==> src/rtl/fp32_mul_ctrl.sv <==
// fp32_mul_ctrl: binary32 multiply controller around an external 32x32 integer multiplier (FTZ, round-nearest-even).
// Defining FP_MUL_FLAGS_EN adds out_flags = {invalid, overflow, underflow, inexact}.
module fp32_mul_ctrl (
    input  logic        clk,
    input  logic        rst,
    input  logic [31:0] in_a,
    input  logic [31:0] in_b,
    input  logic        in_val,
    output logic        in_rdy,
    output logic [31:0] out_msg,
    output logic        out_val,
    input  logic        out_rdy,
`ifdef FP_MUL_FLAGS_EN
    output logic [3:0]  out_flags,
`endif
    output logic [31:0] mul_req_msg_a,
    output logic [31:0] mul_req_msg_b,
    output logic        mul_req_val,
    input  logic        mul_req_rdy,
    input  logic [63:0] mul_resp_msg,
    input  logic        mul_resp_val,
    output logic        mul_resp_rdy
);
    typedef enum logic [2:0] {IDLE, ISSUE, WAIT, NORM, DONE} state_t;
    state_t state_q, state_d;
    logic        sign_q, sign_d;
    logic [7:0]  ea_q, ea_d, eb_q, eb_d;
    logic [22:0] fa_q, fa_d, fb_q, fb_d;
    logic [47:0] prod_q, prod_d;
    logic [31:0] res_q, res_d;
`ifdef FP_MUL_FLAGS_EN
    logic [3:0]  flags_q, flags_d;
`endif
    logic [15:0] resp_unused;
    logic a_nan, b_nan, a_inf, b_inf, a_zero, b_zero, sign_in, special, invalid;
    logic [31:0] spec_res, norm_res;
    logic hi, guard, sticky, ovf, unf;
    logic [22:0] mant;
    logic [23:0] mant_r;
    logic signed [9:0] e_raw, e_fin;

    assign resp_unused = mul_resp_msg[63:48];
    // exp==0 covers denormals, which are flushed to signed zero
    assign a_nan   = (&in_a[30:23]) && (|in_a[22:0]);
    assign b_nan   = (&in_b[30:23]) && (|in_b[22:0]);
    assign a_inf   = (&in_a[30:23]) && !(|in_a[22:0]);
    assign b_inf   = (&in_b[30:23]) && !(|in_b[22:0]);
    assign a_zero  = in_a[30:23] == 8'h00;
    assign b_zero  = in_b[30:23] == 8'h00;
    assign sign_in = in_a[31] ^ in_b[31];
    assign special = a_nan || b_nan || a_inf || b_inf || a_zero || b_zero;
    assign invalid = a_nan || b_nan || (a_inf && b_zero) || (b_inf && a_zero);
    assign spec_res = invalid ? 32'h7FC00000 : (a_inf || b_inf) ? {sign_in, 8'hFF, 23'h0} : {sign_in, 31'h0};

    assign hi     = prod_q[47];
    assign mant   = hi ? prod_q[46:24] : prod_q[45:23];
    assign guard  = hi ? prod_q[23] : prod_q[22];
    assign sticky = hi ? |prod_q[22:0] : |prod_q[21:0];
    assign mant_r = {1'b0, mant} + 24'(guard && (sticky || mant[0]));
    assign e_raw  = 10'(ea_q) + 10'(eb_q) - (hi ? 10'd126 : 10'd127);
    assign e_fin  = e_raw + 10'(mant_r[23]);
    assign ovf    = e_fin >= 10'sd255;
    assign unf    = e_fin <= 10'sd0;
    // on mantissa carry-out mant_r[22:0] is already zero
    assign norm_res = ovf ? {sign_q, 8'hFF, 23'h0} : unf ? {sign_q, 31'h0} : {sign_q, e_fin[7:0], mant_r[22:0]};

    always_ff @(posedge clk) begin
        if (rst) begin
            state_q <= IDLE;
            sign_q  <= 1'b0;
            ea_q    <= 8'h0;
            eb_q    <= 8'h0;
            fa_q    <= 23'h0;
            fb_q    <= 23'h0;
            prod_q  <= 48'h0;
            res_q   <= 32'h0;
`ifdef FP_MUL_FLAGS_EN
            flags_q <= 4'h0;
`endif
        end else begin
            state_q <= state_d;
            sign_q  <= sign_d;
            ea_q    <= ea_d;
            eb_q    <= eb_d;
            fa_q    <= fa_d;
            fb_q    <= fb_d;
            prod_q  <= prod_d;
            res_q   <= res_d;
`ifdef FP_MUL_FLAGS_EN
            flags_q <= flags_d;
`endif
        end
    end

    always_comb begin
        state_d = state_q;
        case (state_q)
            IDLE:    if (in_val) state_d = special ? DONE : ISSUE;
            ISSUE:   if (mul_req_rdy) state_d = mul_resp_val ? NORM : WAIT;
            WAIT:    if (mul_resp_val) state_d = NORM;
            NORM:    state_d = DONE;
            DONE:    if (out_rdy) state_d = IDLE;
            default: state_d = IDLE;
        endcase
    end

    always_comb begin
        sign_d = sign_q;
        ea_d   = ea_q;
        eb_d   = eb_q;
        fa_d   = fa_q;
        fb_d   = fb_q;
        prod_d = prod_q;
        res_d  = res_q;
`ifdef FP_MUL_FLAGS_EN
        flags_d = flags_q;
`endif
        if (state_q == IDLE && in_val) begin
            sign_d = sign_in;
            ea_d   = in_a[30:23];
            eb_d   = in_b[30:23];
            fa_d   = in_a[22:0];
            fb_d   = in_b[22:0];
            res_d  = spec_res;
`ifdef FP_MUL_FLAGS_EN
            flags_d = {invalid, 3'b000};
`endif
        end
        if (((state_q == ISSUE && mul_req_rdy) || state_q == WAIT) && mul_resp_val)
            prod_d = mul_resp_msg[47:0];
        if (state_q == NORM) begin
            res_d = norm_res;
`ifdef FP_MUL_FLAGS_EN
            flags_d = {1'b0, ovf, unf, guard || sticky || ovf || unf};
`endif
        end
    end

    always_comb begin
        in_rdy        = state_q == IDLE;
        out_val       = state_q == DONE;
        mul_req_val   = state_q == ISSUE;
        mul_resp_rdy  = state_q == ISSUE || state_q == WAIT;
        mul_req_msg_a = (state_q == ISSUE) ? {8'h00, 1'b1, fa_q} : 32'h0;
        mul_req_msg_b = (state_q == ISSUE) ? {8'h00, 1'b1, fb_q} : 32'h0;
        out_msg       = res_q;
    end
`ifdef FP_MUL_FLAGS_EN
    assign out_flags = flags_q;
`endif
endmodule

==> config.mk <==
export PLATFORM = asap7
export DESIGN_NAME = fp32_mul_ctrl
export DESIGN_NICKNAME = d
export VERILOG_FILES = /design/src/rtl/fp32_mul_ctrl.sv
export SDC_FILE = /design/constraint.sdc
export NUM_CORES = 1
export LEC_CHECK = 0
export BUFFER_PORTS_ARGS = -buffer_cell BUFx2_ASAP7_75t_R
export CAP_MARGIN = 20
export CORE_ASPECT_RATIO = 1.25
export CORE_MARGIN = 1
export CORE_UTILIZATION = 34
export CORNER = BC
export DETAILED_ROUTE_END_ITERATION = 12
export PLACE_DENSITY = 0.59
export SLEW_MARGIN = 0
export SYNTH_ARGS = -nofsm -noshare
export SYNTH_HDL_FRONTEND = slang
export SYNTH_SLANG_ARGS = --single-unit
==> constraint.sdc <==
# times in ps, capacitances in fF
create_clock -name clk -period 645 [get_ports clk]
set_input_delay 96.75 -clock clk [delete_from_list [all_inputs] [get_ports clk]]
set_output_delay 96.75 -clock clk [all_outputs]
set_load 3 [all_outputs]
==> key figures, run 1 <==
Logic synthesis
  – Post-Syn Area per Cell: between 0.1 and 0.15 µm²
  – Synth Flop Type: DFFHQNx1
  – FF+latch count, synth: between 100 and 150
  – Cells after synthesis: around 900
  – Unique cell type count in the Yosys netlist: 39
  – Sequential area share after synthesis: 36.4%
  – Syn Std Cell Area: about 120 µm²
  – Async SR Flop Fraction: 0%
  – YS warnings: 1

Final layout
  – Commonest cells after routing, fill and taps aside: BUFx2, DFFHQNx1, NAND2x1
  – Share of layout cells above drive strength 1: between 40% and 50%
  – Final nets: 1187
  – Most common cell after layout, fill and taps aside: BUFx2
  – Ant. Diodes: 0
  – Area Overhead vs Synth: 16.1%

Setup path
  – Startpoint type of the worst setup path: flop
  – FF-to-FF path depth: 17
  – Reg2reg end: out_msg[3]$_SDFFE_PP0P_
  – Top cell by count, worst path: OR3x1
  – Crit end category: flop
  – Worst EP arrival: between 500 and 600 ps
  – Buf/Inv on CP: 2
  – Crit path cell chain: BUFx3 > AND2x2 > OR3x1 > AO21x1 > OR3x1 > OR3x1 > OR4x1 > OR2x2 > FAx1 > INVx1 > FAx1 > AO32x1 > OA211x2 > NOR3x1 > NAND2x1 > AND5x2 > AO32x1
  – Max incr delay on CP: ~56 ps
  – CP required: 696 ps
  – Cell count along the critical path: 17
  – Reg-to-reg startpoint: prod_q[47]$_SDFFE_PP0P_
  – R2r setup slk: ~120 ps
  – Critical path class: flop to flop
  – Crit path max-delay family: simple AND/OR/NAND/NOR gates
  – Crit Path Max Fanout: 23
  – Worst-path cell with the longest stage delay: DFFHQNx1

STA
  – Slew HR: 8.91%
  – Worst-margin pin slew: a little under 300 ps
  – Tcrit/Tclk final: roughly four fifths
  – Minimum clock period: 529 ps
  – Clk_skew: between 4 and 5 ps
  – Setup ws final: ~120 ps
  – Setup TNS: 0 ps
  – Final setup fails: 0
  – RSZ-0062 raised after global routing: false
  – Slew Limit Fails: 0
  – Final hold vios: 0
  – Fmax: about 1900 MHz

Clock tree
  – CTS sink count: about 150
  – Max Root-Sink Buffers: 2
  – # H-tree levels: 4
  – Cts repair resizes: 0
  – Skew-Pair Late Insertion Delay: ~63 ps
  – CTS tree: built
  – Num CTS Buffers: 17
  – Root buf cell: BUFx4
  – # Post-CTS Setup Buffers: 0
  – Cts hold-fix bufs: 0
  – Worst-path clk slew: roughly 12 ps

Drt
  – Drt pass-1 iters: 4
  – Routed wl M4: approximately 270 µm
  – Final ANT Viol Nets: 0
  – Vias per std cell: roughly 7
  – WL M2: 975 µm
  – DRC Markers: 0
  – Drt total wl: around 2500 µm
  – Starting DRT DRC Count: between 200 and 250
  – M3 routed WL: about 1200 µm
  – DR WL/cell: roughly 2.1 µm
  – Total via count in the routed design: between 8000 and 9000

Power and ir drop
  – Worst VDD drop: 4310 µV
  – Pwr dens: ~13000 nW/µm²
  – Sequential power share: 34.2%
  – Clock power frac: 21.2%
  – Combinational Power Share: between 40 and 50%
  – Switch share: 35.3%
  – P_int: around 1.1 mW
  – Leakage: between 80 and 90 nW
  – NetSw: 0.618 mW

Die
  – Initial Util: about a third
  – Die Y: 22.7 µm
  – CORE AREA: approximately 340 µm²
  – Die Wd: around 19 µm
  – Die ar.: ~420 µm²
  – Top-level port count: approximately 230
  – Rows: 76

Placed design
  – # port buffers: around 200
  – Final GP Congestion: roughly 0.53
  – DP Worst Slack: 117 ps
  – DP HPWL: 1880 µm

Hold path
  – Hold endpoint: out_msg[2]$_SDFFE_PP0P_
  – WHS Path Cells: 2
  – Hold Startpoint: out_msg[2]$_SDFFE_PP0P_
  – Hold Crit Class: flop to flop

GRT
  – Largest net degree at the start of global routing: slightly below 100
  – Vias in the first global route: 8000
  – Tot GR Track Use: under 10%
  – First-pass GRT wire length: about 4000 µm
  – GRT Residual Overflow: 0

Flow run
  – Max cap viols: 0

Outcome
  – Outcome: finished clean
==> worst reg2reg max path, stage by stage (launching register included) <==
cell and delay [ps]:
DFFHQNx1 56, BUFx3 36, AND2x2 28, OR3x1 20, AO21x1 23, OR3x1 27, OR3x1 28, OR4x1 31
OR2x2 21, FAx1 23, INVx1 14, FAx1 22, AO32x1 32, OA211x2 26, NOR3x1 17, NAND2x1 27
AND5x2 54, AO32x1 32
==> worst max path at each step <==
stage | start | end
global route | prod_q[47]$_SDFFE_PP0P_ | out_msg[0]$_SDFFE_PP0P_
floorplan | prod_q[47]$_SDFFE_PP0P_ | out_msg[10]$_SDFFE_PP0P_
detailed placement | prod_q[47]$_SDFFE_PP0P_ | out_msg[1]$_SDFFE_PP0P_
CTS | prod_q[47]$_SDFFE_PP0P_ | out_msg[1]$_SDFFE_PP0P_
finish | prod_q[47]$_SDFFE_PP0P_ | out_msg[3]$_SDFFE_PP0P_
global placement | prod_q[47]$_SDFFE_PP0P_ | out_msg[18]$_SDFFE_PP0P_
==> cell families (layout without fill, tap and decap cells) <==
group,Yosys count,count (layout),share of synthesized area (%)
simple gates,325,325,25.5
buf+inv,156,301,8.61
xor+xnor,42,42,5.78
fa+ha+maj,2,2,0.349
flops,146,146,36.4
other cells,1,16,0.0374
compound gates,231,231,23.2
==> routing by layer <==
metal	vias up	track usage (%)	share of wire (%)
M7	-	0	0
M6	0	0	0
M5	0	3.06	5.6
M4	130	3.86	11
M3	435	13.8	45
M2	4458	15.2	38
M1	3437	-	-
==> synthesized netlist by cell type (all sizes together), types with 23 or more instances <==
cell / instances / area, µm²
INV: 62 / 2.73
AO32: 28 / 3.27
AND3: 23 / 2.01
OR3: 24 / 2.10
XOR2: 24 / 3.85
NAND2: 126 / 11.0
AND2: 30 / 2.62
AO21: 35 / 3.06
OA211: 121 / 14.1
DFFHQN: 146 / 42.6
NOR2: 65 / 5.69
BUF: 94 / 7.33
==> per-stage QoR <==
step | area, µm² | utilization [%] | instances | hold WS (ps) | total power, mW
6_report | 136 | 40.0 | 1215 | 43.5 | 1.75
5_1_grt | 136 | 40.0 | 1215 | 43.6 | 1.82
4_1_cts | 136 | 40.0 | 1215 | 43.9 | 1.76
3_5_place_dp | 130 | 38.3 | 1184 | 43.5 | 1.39
3_3_place_gp | 130 | 38.3 | 1184 | 43.2 | 1.39
2_1_floorplan | 117 | - | 918 | 47.4 | 1.30
==> state kept, by name, summed over array words and instances (netlist names) <==
name	count
eb_q	8
ea_q	8
fb_q	23
state_q	3
fa_q	23
prod_q	48
sign_q	1
out_msg	32
==> area by class of cell <==
class / instances / area [µm²]
well taps: 152 / 4.43
flip-flops and latches: 146 / 42.6
clock buffers: 27 / 5.32
multi-input cells: 600 / 64.2
repair buffers: 208 / 15.3
inverters: 62 / 2.74
tie cells: 16 / 0.700
fillers: 1765 / 203
clock inverters: 4 / 0.350
==> power groups by stage <==
stage	logic [mW]	clock network (mW)	registers, mW
after floorplan	0.725	0	0.576
after global placement	0.775	0	0.612
after detailed placement	0.777	0	0.611
after CTS	0.780	0.376	0.601
after global routing	0.822	0.387	0.607
final	0.783	0.371	0.600
No activity file was read; power rests on OpenSTA's default activity.
==> inputs of run 2 (changes only) <==
- PLACE_DENSITY: 0.59 -> 0.61
- clock period: 645 -> 440 ps (I/O delays scaled with it)
==> key figures, run 2 (synthesized netlist as in run 1, its figures left out) <==
Outcome
  – Outcome: complete, but fails checks
  – Failing checks: setup timing

GRT
  – Tot GR Track Use: 7.80% (+0.50 points)
  – Largest net degree at the start of global routing: 76 (-22%)
  – Vias in the first global route: 8563 (+7.0%)
  – GRT Residual Overflow: 0 (unchanged)
  – First-pass GRT wire length: 4190 µm (+5.7%)

Clock tree
  – CTS sink count: 146 (unchanged)
  – # H-tree levels: 4 (unchanged)
  – Num CTS Buffers: 17 (unchanged)
  – Max Root-Sink Buffers: 2 (unchanged)
  – Worst-path clk slew: 13 ps (about the same)
  – CTS tree: built
  – Root buf cell: BUFx4
  – Skew-Pair Late Insertion Delay: 66 ps (+4 ps)

Setup path
  – Max incr delay on CP: 41 ps (-15 ps)
  – CP required: 501 ps (-195 ps)
  – Worst-path cell with the longest stage delay: OR5x2
  – Startpoint type of the worst setup path: flop
  – Crit end category: flop
  – Crit Path Max Fanout: 17 (-26%)
  – Worst EP arrival: 514 ps (-67 ps)
  – R2r setup slk: -13 ps (-129 ps)
  – Critical path class: flop to flop
  – Crit path cell chain: BUFx6f > BUFx6f > AND2x2 > AO21x1 > OR3x1 > OR3x1 > OR4x1 > OR2x2 > FAx1 > INVx1 > FAx1 > AO32x1 > BUFx3 > XNOR2x1 > BUFx3 > NAND2x1 > OR5x2 > AND5x1 > AO32x1

Final layout
  – Share of layout cells above drive strength 1: 46.8% (+2.8 points)
  – Final nets: 1238 (+4.3%)
  – Commonest cells after routing, fill and taps aside: BUFx2, DFFHQNx1, NAND2x1
  – Design area: 142 µm² (+4.6%)
  – Most common cell after layout, fill and taps aside: BUFx2
  – Area Overhead vs Synth: 21.5%
  – Ant. Diodes: 0 (unchanged)
  – Reg with most FFs: prod_q
  – Layout fillers: 1716 (-2.8%)
  – Max reg flops: 48 (unchanged)

Die
  – Top-level port count: 234 (unchanged)
  – Die ar.: 422 µm² (unchanged)
  – CORE AREA: 339 µm² (unchanged)
  – Die Y: 22.7 µm (unchanged)
  – Die Wd: 18.6 µm (unchanged)
  – Rows: 76 (unchanged)
  – Initial Util: 34.5% (unchanged)

Drt
  – DRC Markers: 0 (unchanged)
  – Vias per std cell: 7.00 (+0.50%)
  – Starting DRT DRC Count: 257 (+21%)
  – DR WL/cell: 2.13 µm (+1.8%)
  – M3 routed WL: 1320 µm (+14%)
  – Drt total wl: 2710 µm (+6.1%)
  – Total via count in the routed design: 8866 (+4.8%)
  – WL M2: 982 µm (+0.72%)
  – Drt pass-1 iters: 3 (-1)
  – Routed wl M4: 262 µm (-3.0%)
  – Final ANT Viol Nets: 0 (unchanged)

Hold path
  – Hold Crit Class: primary input to flop

Power and ir drop
  – Switch share: 35.9% (+0.65 points)
  – Pwr dens: 18800 nW/µm² (+46%)
  – Sequential power share: 32.4% (-1.8 points)
  – Total power: 2.67 mW (+52%)
  – Leakage: 92.9 nW (+8.6%)
  – NetSw: 0.960 mW (+55%)
  – P_int: 1.71 mW (+51%)
  – Clock power frac: 21.4% (+0.2 points)
  – Worst VDD drop: 8420 µV (+95%)
  – Combinational Power Share: 46.2% (+1.6 points)

STA
  – RSZ-0062 raised after global routing: true
  – Minimum clock period: 453 ps (-76.4 ps)
  – Tcrit/Tclk final: 103% (+21 points)
  – Slew Limit Fails: 0 (unchanged)
  – Worst-margin pin slew: 182 ps (-110 ps)
  – Setup ws final: -12.5 ps (-129 ps)
  – Fmax: 2210 MHz (+17%)
  – Final hold vios: 0 (unchanged)
  – Final setup fails: 30 (+30)
  – Clk_skew: 6.74 ps (+2.27 ps)
  – Slew HR: 43.2% (+34 points)
  – Final Hold Slack: 15.3 ps (-28.3 ps)

Placed design
  – DP HPWL: 1940 µm (+3.5%)
  – Placed Instance Area: 134 µm² (+3.3%)
  – DP Worst Slack: -21.9 ps (-139 ps)
  – # port buffers: 201 (unchanged)
  – Final GP Congestion: 0.559 (+4.5%)

Flow run
  – Max cap viols: 0 (unchanged)
## run 2: changes by cell type in the layout (fill, tap and decap cells not counted), sizes merged
cell	before	now
BUF	235	278
INV	66	70
AND5	7	10
CKINVDC	0	2
## run 2: worst paths after layout
check	to	startpoint	cells past startpoint
hold / removal	state_q[2]$_SDFFE_PP0P_	rst	2
hold reg to reg	out_msg[8]$_SDFFE_PP0P_	out_msg[8]$_SDFFE_PP0P_	2
setup reg to reg	out_msg[1]$_SDFFE_PP0P_	prod_q[47]$_SDFFE_PP0P_	19
setup / recovery	out_msg[1]$_SDFFE_PP0P_	prod_q[47]$_SDFFE_PP0P_	19
## run 2: cell type report
class	count	area (µm²)	share of cell area (%)
Clock buffer	22	5.03	3.54
Clock inverter	10	1.39	0.976
Inverter	62	2.76	1.94
Multi-Input combinational cell	603	65.1	45.9
Sequential cell	146	42.6	30.0
Tap cell	152	4.43	3.12
Tie cell	16	0.700	0.493
Timing Repair Buffer	256	19.9	14.0
## run 2: power by group through the flow
stage          Combinational, mW  Clock [mW]  Sequential, mW
2_1_floorplan               1.07           0           0.844
3_3_place_gp                1.21           0           0.882
3_5_place_dp                1.22           0           0.882
4_1_cts                     1.24       0.579           0.867
5_1_grt                     1.30       0.593           0.875
6_report                    1.24       0.571           0.866
## run 2: worst max-delay path: cells and delay by family, from the launching register on
family / cells / cell delay (ps)
AO/OA/AOI/OAI: 3 / 69
flip-flops: 1 / 41
XOR/XNOR: 1 / 16
AND/OR/NAND/NOR: 8 / 197
adder cells (fa/ha/maj): 2 / 39
buffers and inverters: 5 / 81
## run 2: repair_timing
item | CTS | global route
setup buffers | 4 | 2
hold endpoints to repair | 0 | 0
hold buffers | 0 | 0
pin swaps | 9 | 3
setup endpoints to repair | 30 | 31
gates resized for setup | 5 | 0
cloned | 3 | 0
## run 2: per-layer routing
layer  track usage (%)  share of wire (%)  up-vias
M5                2.91                5.1        0
M3                15.8                 49      456
M2                15.5                 36     4710
M6                   0                  0        0
M4                3.95                9.7      150
M7                   0                  0        -
M1                   -                  -     3550
## run 2: through the flow
| step | util, % | std cells | setup TNS [ps] |
|---|---|---|---|
| global placement | 39.6 | 1226 | -488 |
| global route | 41.8 | 1267 | -716 |
| floorplan | - | 918 | -426 |
| detailed placement | 39.6 | 1226 | -537 |
| CTS | 41.8 | 1265 | -378 |
| finish | 41.8 | 1267 | -282 |
==> inputs of run 3 (changes only) <==
- SETUP_SLACK_MARGIN: default -> 15.0
==> key figures, run 3 (synthesized netlist as in run 1, its figures left out) <==
Drt
  – Starting DRT DRC Count: 252 (-1.9%)
  – Total via count in the routed design: 8861 (-0.056%)
  – WL M2: 979 µm (-0.31%)
  – Drt pass-1 iters: 3 (unchanged)
  – Routed wl M4: 265 µm (+1.1%)
  – Final ANT Viol Nets: 0 (unchanged)
  – DRC Markers: 0 (unchanged)
  – DR WL/cell: 2.14 µm (about the same)
  – Vias per std cell: 6.99 (about the same)
  – Drt total wl: 2710 µm (about the same)
  – M3 routed WL: 1320 µm (+0.15%)

Setup path
  – Crit end category: flop
  – CP required: 501 ps (about the same)
  – Startpoint type of the worst setup path: flop
  – Crit Path Max Fanout: 17 (unchanged)
  – Critical path class: flop to flop
  – Worst EP arrival: 514 ps (about the same)

Clock tree
  – Max Root-Sink Buffers: 2 (unchanged)
  – # H-tree levels: 4 (unchanged)
  – Worst-path clk slew: 13 ps (about the same)
  – Skew-Pair Late Insertion Delay: 66 ps (about the same)
  – Num CTS Buffers: 17 (unchanged)
  – CTS sink count: 146 (unchanged)
  – Cts hold-fix bufs: 0 (unchanged)
  – CTS tree: built
  – Root buf cell: BUFx4

Die
  – Die Y: 22.7 µm (unchanged)
  – Die Wd: 18.6 µm (unchanged)
  – Top-level port count: 234 (unchanged)
  – CORE AREA: 339 µm² (unchanged)
  – Die ar.: 422 µm² (unchanged)
  – Initial Util: 34.5% (unchanged)
  – Rows: 76 (unchanged)

GRT
  – Vias in the first global route: 8563 (unchanged)
  – Tot GR Track Use: 7.80% (unchanged)
  – First-pass GRT wire length: 4190 µm (unchanged)
  – Largest net degree at the start of global routing: 76 (unchanged)
  – GRT Residual Overflow: 0 (unchanged)

STA
  – RSZ-0062 raised after global routing: true
  – Final setup fails: 30 (unchanged)
  – Minimum clock period: 453 ps (+0.634 ps)
  – Worst-margin pin slew: 177 ps (-4.69 ps)
  – Setup ws final: -13.1 ps (-0.634 ps)
  – Final hold vios: 0 (unchanged)
  – Fmax: 2210 MHz (-0.14%)
  – Slew Limit Fails: 0 (unchanged)
  – Tcrit/Tclk final: 103% (+0.14 points)
  – Slew HR: 44.7% (+1.5 points)
  – Clk_skew: 6.75 ps (+0.00923 ps)

Placed design
  – Final GP Congestion: 0.559 (unchanged)
  – DP HPWL: 1940 µm (unchanged)
  – DP Worst Slack: -21.9 ps (unchanged)
  – # port buffers: 201 (unchanged)

Power and ir drop
  – Pwr dens: 18800 nW/µm² (about the same)
  – Total power: 2.67 mW (about the same)
  – Leakage: 93.0 nW (about the same)
  – Worst VDD drop: 8420 µV (about the same)

Outcome
  – Outcome: complete, but fails checks
  – Failing checks: setup timing

Final layout
  – Final core utilization: 41.9% (about the same)
  – Final nets: 1238 (unchanged)
  – Share of layout cells above drive strength 1: 46.9% (+0.090 points)
  – Most common cell after layout, fill and taps aside: BUFx2
  – Area Overhead vs Synth: 21.5% (about the same)
  – Reg with most FFs: prod_q
  – Ant. Diodes: 0 (unchanged)
  – Max reg flops: 48 (unchanged)
  – Commonest cells after routing, fill and taps aside: BUFx2, DFFHQNx1, NAND2x1

Hold path
  – Hold Crit Class: primary input to flop

Flow run
  – Max cap viols: 0 (unchanged)
[run 3: what timing repair did]
| item | 4_1_cts | 5_1_grt |
|---|---|---|
| endpoints found under the setup margin | 30 | 31 |
| resized for setup | 5 | 1 |
| pin swaps | 9 | 4 |
| setup buffers | 4 | 2 |
| cloned | 3 | 0 |
[run 3: power by group]
part | switching (mW) | total (mW) | internal (mW)
Clock | 0.229 | 0.571 | 0.343
Sequential | 0.133 | 0.866 | 0.733
Combinational | 0.598 | 1.24 | 0.638
Total | 0.960 | 2.67 | 1.71
[run 3: final timing paths]
check                                              from                 endpoint  slack, ps  cells past startpoint
worst max register to register  prod_q[47]$_SDFFE_PP0P_  out_msg[1]$_SDFFE_PP0P_        -13                     19
worst max-delay path            prod_q[47]$_SDFFE_PP0P_  out_msg[1]$_SDFFE_PP0P_        -13                     19
worst min-delay path                                rst  state_q[2]$_SDFFE_PP0P_         15                      2
worst min register to register  out_msg[8]$_SDFFE_PP0P_  out_msg[8]$_SDFFE_PP0P_         43                      2
[run 3: final cells by class]
class | count | area (µm²)
sequential | 146 | 42.6
clock buffer | 22 | 5.03
tie | 16 | 0.700
fill | 1718 | 197
inverter | 62 | 2.76
timing repair buffer | 256 | 19.9
tap | 152 | 4.43
clock inverter | 10 | 1.39
multi-input combinational | 603 | 65.2
[run 3: through the flow]
| stage | TNS, ps | cells | hold slack, ps | cell area (µm²) |
|---|---|---|---|---|
| 4_1_cts | -378 | 1265 | 13.2 | 142 |
| 2_1_floorplan | -426 | 918 | 47.4 | 118 |
| 6_report | -297 | 1267 | 15.3 | 142 |
| 3_3_place_gp | -488 | 1226 | 43.2 | 134 |
| 5_1_grt | -715 | 1267 | 12.0 | 142 |
| 3_5_place_dp | -537 | 1226 | 43.4 | 134 |
[run 3: layer usage]
| layer | up-vias | share of wire (%) | GRT usage (%) |
|---|---|---|---|
| M6 | 0 | 0 | 0 |
| M7 | - | 0 | 0 |
| M5 | 0 | 5.1 | 2.91 |
| M1 | 3550 | - | - |
| M3 | 461 | 49 | 15.8 |
| M2 | 4700 | 36 | 15.5 |
| M4 | 150 | 9.8 | 3.95 |
[run 3: worst max-delay path, cell delays in order, from the launching register on]
cell	delay, ps
DFFHQNx1	41
BUFx6f	18
BUFx6f	17
AND2x2	18
AO21x1	17
OR3x1	25
OR3x1	26
OR4x1	30
OR2x2	19
FAx1	19
INVx1	13
FAx1	20
AO32x1	27
BUFx3	16
XNOR2x1	16
BUFx3	16
NAND2x1	6
OR5x2	41
AND5x1	33
AO32x1	25
